--- config.mk ---
export PLATFORM = ihp-sg13g2
export DESIGN_NAME = grid_world_engine
export DESIGN_NICKNAME = d
export VERILOG_FILES = /design/src/rtl/world_pkg.sv /design/src/rtl/grid_neighbor.sv /design/src/rtl/grid_world_engine.sv
export SDC_FILE = /design/constraint.sdc
export NUM_CORES = 2
export LEC_CHECK = 0
export ABC_AREA = 1
export BUFFER_PORTS_ARGS = -buffer_cell sg13g2_buf_2
export CORE_MARGIN = 20
export CORE_UTILIZATION = 60
export DETAILED_ROUTE_END_ITERATION = 7
export GPL_ROUTABILITY_DRIVEN = 1
export MAX_ROUTING_LAYER = Metal4
export PLACE_DENSITY = 0.86
export SETUP_SLACK_MARGIN = 0.1
export SKIP_LAST_GASP = 1
export SYNTH_ARGS = -nofsm -noshare
export SYNTH_HDL_FRONTEND = slang
export SYNTH_SLANG_ARGS = --single-unit
--- constraint.sdc ---
create_clock -name clock -period 8.17 [get_ports clock]
set_input_delay 0.817 -clock clock [delete_from_list [all_inputs] [get_ports clock]]
set_output_delay 0.817 -clock clock [all_outputs]
set_load 0.02 [all_outputs]
--- src/rtl/world_pkg.sv ---
// Shared cell codes, orientation codes and the turn-left rule for the grid world.
// No logic of its own; consumed by the engine and its neighbour helper.
// Constants only, no flow control.
package world_pkg;

   localparam logic [2:0] CELL_FREE  = 3'd0;
   localparam logic [2:0] CELL_WALL  = 3'd1;
   localparam logic [2:0] CELL_TRASH = 3'd2;
   localparam logic [2:0] CELL_MARK  = 3'd7;

   localparam logic [1:0] OR_N = 2'd0;
   localparam logic [1:0] OR_S = 2'd1;
   localparam logic [1:0] OR_E = 2'd2;
   localparam logic [1:0] OR_W = 2'd3;

   // Robot turns counter-clockwise: N -> W -> S -> E -> N
   function automatic logic [1:0] turn_left(input logic [1:0] o);
      case (o)
         OR_N:    return OR_W;
         OR_W:    return OR_S;
         OR_S:    return OR_E;
         default: return OR_N;
      endcase
   endfunction

endpackage

--- src/rtl/grid_neighbor.sv ---
// Ahead/left neighbour coordinates, in-bounds flags and linear addresses for a pose.
// Purely combinational, zero latency.
// No flow control; addresses are forced to 0 when the neighbour is out of bounds.
module grid_neighbor
   import world_pkg::*;
#(
   parameter int ROWS = 10,
   parameter int COLS = 20,
   parameter int RW   = $clog2(ROWS),
   parameter int CW   = $clog2(COLS),
   parameter int AW   = $clog2(ROWS * COLS)
) (
   input  logic [RW-1:0] row,
   input  logic [CW-1:0] col,
   input  logic [1:0]    orient,
   output logic [RW-1:0] ahead_row,
   output logic [CW-1:0] ahead_col,
   output logic          ahead_valid,
   output logic [AW-1:0] ahead_addr,
   output logic          left_valid,
   output logic [AW-1:0] left_addr,
   output logic [AW-1:0] cur_addr
);

   int r, c, ar, ac, lr, lc;

   // Step one cell in the facing direction and one cell to the robot's left
   always_comb begin
      r  = int'(row);
      c  = int'(col);
      ar = r;
      ac = c;
      lr = r;
      lc = c;
      case (orient)
         OR_N: begin
            ar = r - 1;
            lc = c - 1;
         end
         OR_S: begin
            ar = r + 1;
            lc = c + 1;
         end
         OR_E: begin
            ac = c + 1;
            lr = r - 1;
         end
         default: begin
            ac = c - 1;
            lr = r + 1;
         end
      endcase

      ahead_valid = (ar >= 0) && (ar < ROWS) && (ac >= 0) && (ac < COLS);
      left_valid  = (lr >= 0) && (lr < ROWS) && (lc >= 0) && (lc < COLS);

      ahead_row  = ahead_valid ? RW'(ar) : row;
      ahead_col  = ahead_valid ? CW'(ac) : col;
      ahead_addr = ahead_valid ? AW'(ar * COLS + ac) : '0;
      left_addr  = left_valid  ? AW'(lr * COLS + lc) : '0;
      cur_addr   = AW'(r * COLS + c);
   end

endmodule

--- src/rtl/grid_world_engine.sv ---
// Grid world: map storage, robot pose, two-phase robot clock, sensors and command execution.
// Sensors update on the SENSE edge, commands apply on the ACT edge; read port has 1-cycle latency.
// No backpressure: commands are sampled once per ACT edge, map writes only accepted in LOAD.
module grid_world_engine
   import world_pkg::*;
#(
   parameter int ROWS         = 10,
   parameter int COLS         = 20,
   parameter int TICK_DIV     = 1,
   parameter int REMOVE_TICKS = 3,
   parameter int CNT_W        = 16
) (
   input  logic                            clock,
   input  logic                            reset,
   input  logic                            start,
   input  logic [$clog2(ROWS)-1:0]         start_row,
   input  logic [$clog2(COLS)-1:0]         start_col,
   input  logic [1:0]                      start_orient,
   input  logic                            map_we,
   input  logic [$clog2(ROWS*COLS)-1:0]    map_addr,
   input  logic [2:0]                      map_wdata,
   input  logic                            front,
   input  logic                            turn,
   input  logic                            remove,
   output logic                            robot_clock,
   output logic                            head,
   output logic                            left,
   output logic                            under,
   output logic                            barrier,
   output logic [$clog2(ROWS)-1:0]         robot_row,
   output logic [$clog2(COLS)-1:0]         robot_col,
   output logic [1:0]                      robot_orient,
   output logic                            running,
   output logic                            collision,
   output logic [CNT_W-1:0]                step_count,
   output logic [CNT_W-1:0]                trash_count,
   input  logic [$clog2(ROWS)-1:0]         rd_row,
   input  logic [$clog2(COLS)-1:0]         rd_col,
   output logic [2:0]                      rd_cell,
   output logic                            rd_robot
);

   localparam int RW    = $clog2(ROWS);
   localparam int CW    = $clog2(COLS);
   localparam int CELLS = ROWS * COLS;
   localparam int AW    = $clog2(CELLS);
   localparam int DW    = (TICK_DIV > 1) ? $clog2(TICK_DIV) : 1;
   localparam int MW    = $clog2(REMOVE_TICKS + 1);

   typedef enum logic {ST_LOAD, ST_RUN} state_t;

   state_t            state_q, state_d;
   logic [RW-1:0]     row_q, row_d;
   logic [CW-1:0]     col_q, col_d;
   logic [1:0]        orient_q, orient_d;
   logic [DW-1:0]     div_q, div_d;
   logic              rclk_q, rclk_d;
   logic              head_q, head_d;
   logic              left_q, left_d;
   logic              under_q, under_d;
   logic              barrier_q, barrier_d;
   logic              coll_q, coll_d;
   logic [CNT_W-1:0]  step_q, step_d;
   logic [CNT_W-1:0]  trash_q, trash_d;
   logic [MW-1:0]     rm_q, rm_d;
   logic [2:0]        rd_cell_q, rd_cell_d;
   logic              rd_robot_q, rd_robot_d;

   logic [2:0]        map_q [CELLS];
   logic              wr_en;
   logic [AW-1:0]     wr_addr;
   logic [2:0]        wr_dat;

   logic [RW-1:0]     ahead_row;
   logic [CW-1:0]     ahead_col;
   logic              ahead_valid, left_valid;
   logic [AW-1:0]     ahead_addr, left_addr, cur_addr;
   logic [2:0]        ahead_cell, left_cell, cur_cell;
   logic              ahead_blocked, ahead_trash, left_blocked;
   logic              rd_in_range;
   logic [AW-1:0]     rd_addr;

   function automatic logic [CNT_W-1:0] sat_inc(input logic [CNT_W-1:0] v);
      return (v == '1) ? v : v + CNT_W'(1);
   endfunction

   grid_neighbor #(
      .ROWS (ROWS),
      .COLS (COLS),
      .RW   (RW),
      .CW   (CW),
      .AW   (AW)
   ) u_nbr (
      .row         (row_q),
      .col         (col_q),
      .orient      (orient_q),
      .ahead_row   (ahead_row),
      .ahead_col   (ahead_col),
      .ahead_valid (ahead_valid),
      .ahead_addr  (ahead_addr),
      .left_valid  (left_valid),
      .left_addr   (left_addr),
      .cur_addr    (cur_addr)
   );

   // Classify the cells around the robot; out-of-bounds counts as a wall
   always_comb begin
      ahead_cell    = map_q[ahead_addr];
      left_cell     = map_q[left_addr];
      cur_cell      = map_q[cur_addr];
      ahead_blocked = !ahead_valid || (ahead_cell == CELL_WALL);
      ahead_trash   = ahead_valid && (ahead_cell == CELL_TRASH);
      left_blocked  = !left_valid || (left_cell == CELL_WALL);
   end

   // Next-state: load/start, robot clock divider, sense and act phases, read port
   always_comb begin
      state_d    = state_q;
      row_d      = row_q;
      col_d      = col_q;
      orient_d   = orient_q;
      div_d      = div_q;
      rclk_d     = rclk_q;
      head_d     = head_q;
      left_d     = left_q;
      under_d    = under_q;
      barrier_d  = barrier_q;
      coll_d     = coll_q;
      step_d     = step_q;
      trash_d    = trash_q;
      rm_d       = rm_q;
      wr_en      = 1'b0;
      wr_addr    = map_addr;
      wr_dat     = map_wdata;

      case (state_q)
         ST_LOAD: begin
            if (map_we && (int'(map_addr) < CELLS)) begin
               wr_en = 1'b1;
            end
            if (start) begin
               state_d  = ST_RUN;
               row_d    = start_row;
               col_d    = start_col;
               orient_d = start_orient;
               div_d    = '0;
               rclk_d   = 1'b0;
               rm_d     = '0;
            end
         end
         ST_RUN: begin
            if (div_q == DW'(TICK_DIV - 1)) begin
               div_d  = '0;
               rclk_d = ~rclk_q;
               if (rclk_q) begin
                  // SENSE edge: robot clock falls, sensors settle before it rises again
                  head_d    = ahead_blocked;
                  left_d    = left_blocked;
                  under_d   = (cur_cell == CELL_MARK);
                  barrier_d = ahead_trash;
               end else if (remove) begin
                  // ACT edge, remove wins: front/turn ignored while digging
                  if (rm_q == MW'(REMOVE_TICKS - 1)) begin
                     rm_d = '0;
                     if (ahead_trash) begin
                        wr_en   = 1'b1;
                        wr_addr = ahead_addr;
                        wr_dat  = CELL_FREE;
                        trash_d = sat_inc(trash_q);
                     end
                  end else begin
                     rm_d = rm_q + MW'(1);
                  end
               end else begin
                  rm_d = '0;
                  if (front) begin
                     if (ahead_blocked || ahead_trash) begin
                        coll_d = 1'b1;
                     end else begin
                        row_d  = ahead_row;
                        col_d  = ahead_col;
                        step_d = sat_inc(step_q);
                     end
                  end else if (turn) begin
                     orient_d = turn_left(orient_q);
                     step_d   = sat_inc(step_q);
                  end
               end
            end else begin
               div_d = div_q + DW'(1);
            end
         end
         default: state_d = ST_LOAD;
      endcase

      rd_in_range = (int'(rd_row) < ROWS) && (int'(rd_col) < COLS);
      rd_addr     = rd_in_range ? AW'(int'(rd_row) * COLS + int'(rd_col)) : '0;
      rd_cell_d   = rd_in_range ? map_q[rd_addr] : CELL_WALL;
      rd_robot_d  = rd_in_range && (rd_row == row_q) && (rd_col == col_q);
   end

   // Control, pose, sensor, statistics and read-port registers
   always_ff @(posedge clock) begin
      if (reset) begin
         state_q    <= ST_LOAD;
         row_q      <= '0;
         col_q      <= '0;
         orient_q   <= OR_N;
         div_q      <= '0;
         rclk_q     <= 1'b0;
         head_q     <= 1'b0;
         left_q     <= 1'b0;
         under_q    <= 1'b0;
         barrier_q  <= 1'b0;
         coll_q     <= 1'b0;
         step_q     <= '0;
         trash_q    <= '0;
         rm_q       <= '0;
         rd_cell_q  <= '0;
         rd_robot_q <= 1'b0;
      end else begin
         state_q    <= state_d;
         row_q      <= row_d;
         col_q      <= col_d;
         orient_q   <= orient_d;
         div_q      <= div_d;
         rclk_q     <= rclk_d;
         head_q     <= head_d;
         left_q     <= left_d;
         under_q    <= under_d;
         barrier_q  <= barrier_d;
         coll_q     <= coll_d;
         step_q     <= step_d;
         trash_q    <= trash_d;
         rm_q       <= rm_d;
         rd_cell_q  <= rd_cell_d;
         rd_robot_q <= rd_robot_d;
      end
   end

   // Map storage: cleared wholesale by reset, one write per cycle otherwise
   always_ff @(posedge clock) begin
      if (reset) begin
         for (int i = 0; i < CELLS; i++) begin
            map_q[i] <= CELL_FREE;
         end
      end else if (wr_en) begin
         map_q[wr_addr] <= wr_dat;
      end
   end

   assign robot_clock  = rclk_q;
   assign head         = head_q;
   assign left         = left_q;
   assign under        = under_q;
   assign barrier      = barrier_q;
   assign robot_row    = row_q;
   assign robot_col    = col_q;
   assign robot_orient = orient_q;
   assign running      = (state_q == ST_RUN);
   assign collision    = coll_q;
   assign step_count   = step_q;
   assign trash_count  = trash_q;
   assign rd_cell      = rd_cell_q;
   assign rd_robot     = rd_robot_q;

endmodule

# After elaboration in Yosys (flattened, before gate mapping)
# Memory sizes are Yosys's and may differ from the RTL's.
# Cells that the tools add are included.
[word_totals]
wordCells = 178
output_inout_bits = 54
inputBits = 38
ff_bits = 57
n_memories = 1
ramBits = 600
[mem_list]
columns = ["memory", "words", "width", "read_ports", "rd_ports_with_merged_regs", "write_ports", "line_no", "text"]
rows = [
  ["map_q", 200, 3, 4, 0, 200, "grid_world_engine.sv:69", "logic [2:0] map_q [CELLS];"],
]
[op_classes]
eq_ne = 22
mux = 76
multipliers = 4
reduce_logical = 29
bitwise_logic = 6
order_cmp = 11
addsub = 12
[ops]
columns = ["cell", "count"]
rows = [
  ["32-bit case mux with 2 select lines", 4],
  ["32-bit by 1-bit >= comparator with 1-bit output, second input constant", 4],
  ["8-bit 2-to-1 mux", 10],
  ["32-bit by 5-bit < comparator with 1-bit output, second input constant", 2],
  ["32-bit by 6-bit < comparator with 1-bit output, second input constant", 2],
  ["32-bit by 4-bit multiplier with 6-bit output, second input constant", 2],
  ["16-bit 2-to-1 mux", 4],
  ["5-bit 2-to-1 mux", 7],
  ["16-bit by 1-bit adder with 16-bit output, second input constant", 2],
  ["16-bit == test, second input constant", 2],
  ["4-bit 2-to-1 mux", 7],
  ["2-bit 2-to-1 mux", 11],
  ["3-bit 2-to-1 mux", 7],
  ["1-bit 2-to-1 mux", 18],
  ["2-bit inequality test, second input constant", 9],
  ["6-bit AND reduction", 3],
  ["8-bit adder", 2],
  ["7-bit AND reduction", 2],
  ["4-bit by 3-bit multiplier with 6-bit output, second input constant", 2],
  ["1-bit logical AND", 11],
  ["5-bit case mux with 2 select lines", 1],
  ["8-bit by 5-bit adder with 8-bit output", 1],
  ["8-bit by 6-bit adder with 8-bit output", 1],
  ["8-bit < comparator, second input constant", 1],
  ["other kinds (29)", 45],
]

# Longest topological paths before layout
# An unclocked memory read counts as a cell.
[depth]
word_depth = 21
ltp_mapped = 44
depth_no_buf = 34

# By module
# A second synthesis with hierarchy kept.
[hier_totals]
cells_unflattened = 9459
area_unflattened_um2 = 119322.0
[by_module_without_submodules]
columns = ["mod", "area_per_inst_um2", "instances", "seq_area_each_um2", "cells_per_inst"]
rows = [
  ["grid_world_engine", 116524.2, 1, 40366.8, 9141],
  ["grid_neighbor", 2797.7, 1, 0.0, 318],
]

# Least setup slack after synthesis
# OpenSTA, ideal clock, no wires.
[synth_timing]
path_type = "register to register"
start = "register row_q[0], in the netlist robot_row[0]"
end = "memory map_q[140][0]"
period_less_slack_ns = 3.321
path_buffers = 15
required_time_ns = 8.052
path_slack_ns = 4.849
setup_ns = 0.118
arrival_time_ns = 3.203
stages_incl_launch_ff = 37
cell_sequence = "dfrbpq_1 buf_8 buf_16 xnor2_1 nor2_2 nor3_2 nand2_2 a21oi_2 nand2_2 buf_8 nor2_2 buf_8 nor2_2 buf_16 buf_16 buf_16 buf_16 buf_16 a21oi_1 a22oi_1 nor2_1 a21oi_1 nand2_2 nand2_2 nor2_2 buf_8 nand3_1 buf_4 buf_16 o21ai_1 nand2_2 nor2_2 buf_8 buf_16 buf_16 nand3_1 nand2_1"
[synth_rtl]
columns = ["element", "line_no", "text"]
rows = [
  ["start, declared", "grid_world_engine.sv:53", "logic [RW-1:0] row_q, row_d;"],
  ["start signal, assigned", "grid_world_engine.sv:223", "row_q <= row_d;"],
  ["end, declared", "grid_world_engine.sv:69", ""],
]

==> impl_metrics.toml <==
[power]
power.switching_w = 0.004481
pwr-share-comb_pct = 37.4
seqPwrFrac_pct = 36.9
peakVddDrop_mv = 7.026
p_int_w = 0.007404
clock_power_share_pct = 25.8
p_leak_nw = 4351
sw_frac_of_total_pct = 37.69
cellPowerDensity_nw_per_um2 = 112.5

[yosys]
synth.area.top_cells = "dfrbpq_1 (32%), nand3_1 (15%), nand2_1 (10%)"
ys_seq_area_share_pct = 31.61
synth_top_area_share_pct = 31.61
synth-seq-cells = 656
synth_cell_types = 37
synth_area_leader_cell = "dfrbpq_1"
synth_warnings = 3
ys_top_cells_by_count = "nand3_1 (1656), nand2_1 (1407), a21oi_1 (911)"
postSynthCellCount = 8248
post-synth-top-count-cell = "nand3_1"
synth_area_per_cell_sq_um = 12.33
syn_area_sq_um = 101700
ys.flop_type = "dfrbpq_1"

[routing]
wl_metal4_mm = 58.40
viasPerCell = 7.347
antenna_left = 0
vias = 66220
initialDrtViolationCount = 11500
drc_errors = 391
drt-metal2-wl_mm = 115.0
wl_metal3_mm = 146.7
drt-total-wl_mm = 320.1
route.detailed.wl_per_inst_um = 35.52
first_pass_iters = 8

[sta]
slew_headroom_pct = 52.93
tightest_slew_ps = 1180
maxSlewViolCount = 0
fmax_mhz = 140.5
rsz0062_at_grt = "false"
setup-tns-final_ps = 0
finalCriticalPeriod_ps = 7118
drv_fanout = 1
worst_slack_ps = 1052
period_share_pct = 87.12
final-setup-viol-count = 0
final-hold-violation-count = 0
skew_ps = 90.57

[worst_setup_path]
cp_slowest_cell = "buf_1"
worstSetupStartpointType = "flip-flop"
critical_path_class = "reg -> reg"
crit_end = "map_q[77][0]"
critPathMaxFanout = 8
worstReg2RegEnd = "map_q[77][0]"
arrival_ps = 7390
critPathRequiredTime_ps = 8450
timing.critical_path.mode_cell = "buf_1"
r2r_start = "robot_row[0]"
r2r_slack_ps = 1050
cp-end-kind = "flip-flop"
critPathMaxStageDelay_ps = 370
crit_path_start = "robot_row[0]"
rr_worst_depth = 36

[die]
start_util_pct = 60.54
io_pins = 92
die_w_um = 451.6
core_area_sq_um = 167900
die-area_sq_um = 204000
rows = 108
die_h_um = 451.6
tap_cells = 0

[cts]
path_clk_slew_ps = 30
cts_max_level = 4
clockBufferDepth = 3
cts-root-buf = "buf_16"
hold_buffers = 0
numCtsBuffers = 99
worstSkewPairLatency_ps = 470
cts.sinks = 656
ctsResizeCount = 0
tritoncts = "done"
cts_setup_buffers = 0

[placement]
gp_congestion = 0.9034
place_area_sq_um = 100600
io_buffers = 91
hpwl_mm = 250.0
pre_cts_ws_ps = 1752

[final_layout]
final_nets = 9039
regArea_sq_um = 32140
synthToLayoutAreaGrowth_pct = 3.953
drive_gt1_share_pct = 5.448
filler_cell_count = 9049
antenna-diode-count = 0
multi_input_area_sq_um = 52510
postLayoutCellArea_sq_um = 105700

[global_routing]
grt_pass1_wl_mm = 457.6
grt_max_degree = 17
grtUsageTotal_pct = 26.71
antenna_found_initial = 0
gr-total-overflow = 0
grt_pass1_vias = 57970

[worst_hold_path]
worstHoldStart = "map_q[4][1]"
hp-class = "reg -> reg"

[run_status]
violations = "DRC, fanout limit"
status = "finished, violations left"

[job]
drv_cap = 0
[power by group through the flow]
stage	registers, W	logic (W)	clock network, W
finish	0.00438	0.00444	0.00306
global route	0.00438	0.00449	0.00316
CTS	0.00438	0.00403	0.00304
detailed placement	0.00442	0.00400	0
global placement	0.00442	0.00396	0
floorplan	0.00442	0.00288	0
[cell usage in the layout, fill, tap and decap left out]
cell / count
a21o_1: 24
a21oi_1: 911
a21oi_2: 11
a221oi_1: 25
a22oi_1: 75
and2_1: 14
and3_1: 9
buf_1: 985
buf_16: 113
buf_2: 98
dfrbpq_1: 656
inv_1: 546
inv_2: 8
inv_4: 8
mux2_1: 1
nand2_1: 1407
nand2_2: 194
nand2b_1: 39
nand3_1: 1656
nand3b_1: 20
nand4_1: 167
nor2_1: 339
nor2_2: 34
nor2b_1: 50
nor2b_2: 20
nor3_1: 96
nor3_2: 5
nor4_1: 25
o21ai_1: 750
or2_1: 4
or3_1: 3
or4_1: 1
tiehi: 656
xnor2_1: 38
xor2_1: 25
[stage by stage]
step / hold slack, ps / instances / total power (W) / utilization [%]
after global placement: 279.2 / 8900 / 0.008379 / 59.88
after floorplan: 269.6 / 8903 / 0.007306 / -
after global routing: 306.9 / 9013 / 0.01204 / 62.93
after CTS: 291.9 / 9013 / 0.01145 / 62.93
after detailed placement: 284.2 / 8900 / 0.008425 / 59.88
final: 290.5 / 9013 / 0.01189 / 62.93
[cells by family after synthesis]
family                    count (synthesis)  share of synthesized area, %
AOI/OAI and AO/OA                      1796                         16.44
and+or+nand+nor                        4083                         34.29
muxes                                     1                       0.01785
other                                     1                      0.007139
buffers and inverters                  1648                         16.74
xor gates and xnor gates                 63                        0.8995
DFF                                     656                         31.61
[worst min path at each step]
| stage | to | cells after the start |
|---|---|---|
| after floorplan | map_q[80][1] | 2 |
| after global placement | map_q[123][2] | 2 |
| after detailed placement | map_q[183][1] | 2 |
| after CTS | map_q[183][1] | 2 |
| after global routing | map_q[79][1] | 2 |
| final | map_q[4][1] | 2 |
[routing by layer]
metal / GRT usage [%] / part of all wire, %
Metal2: 43.52 / 36
Metal3: 32.40 / 46
Metal4: 2.822 / 18
Metal5: - / 0
[critical path, delay by kind of cell, from the launching register on]
kind / cells / cell delay [ps]
buffers and inverters: 10 / 2830
flip-flops: 1 / 270
AND/OR/NAND/NOR: 21 / 3020
AO/OA/AOI/OAI: 5 / 730
[cell type report]
class | count | share of cell area, %
flip-flops and latches | 656 | 30.41
multi-input cells | 5943 | 49.68
clock buffers | 113 | 4.850
tie cells | 656 | 4.505
repair buffers | 1083 | 7.605
inverters | 562 | 2.949
[registers in the layout (all words and copies together), names as in the netlist]
name,cells
map_q,600
step_count,16
trash_count,16
robot_col,5
robot_row,4
rd_cell,3
rm_q,2
robot_orient,2
barrier,1
collision,1
head,1
left,1
rd_robot,1
robot_clock,1
running,1
under,1
(Power assumes the default switching activity.)
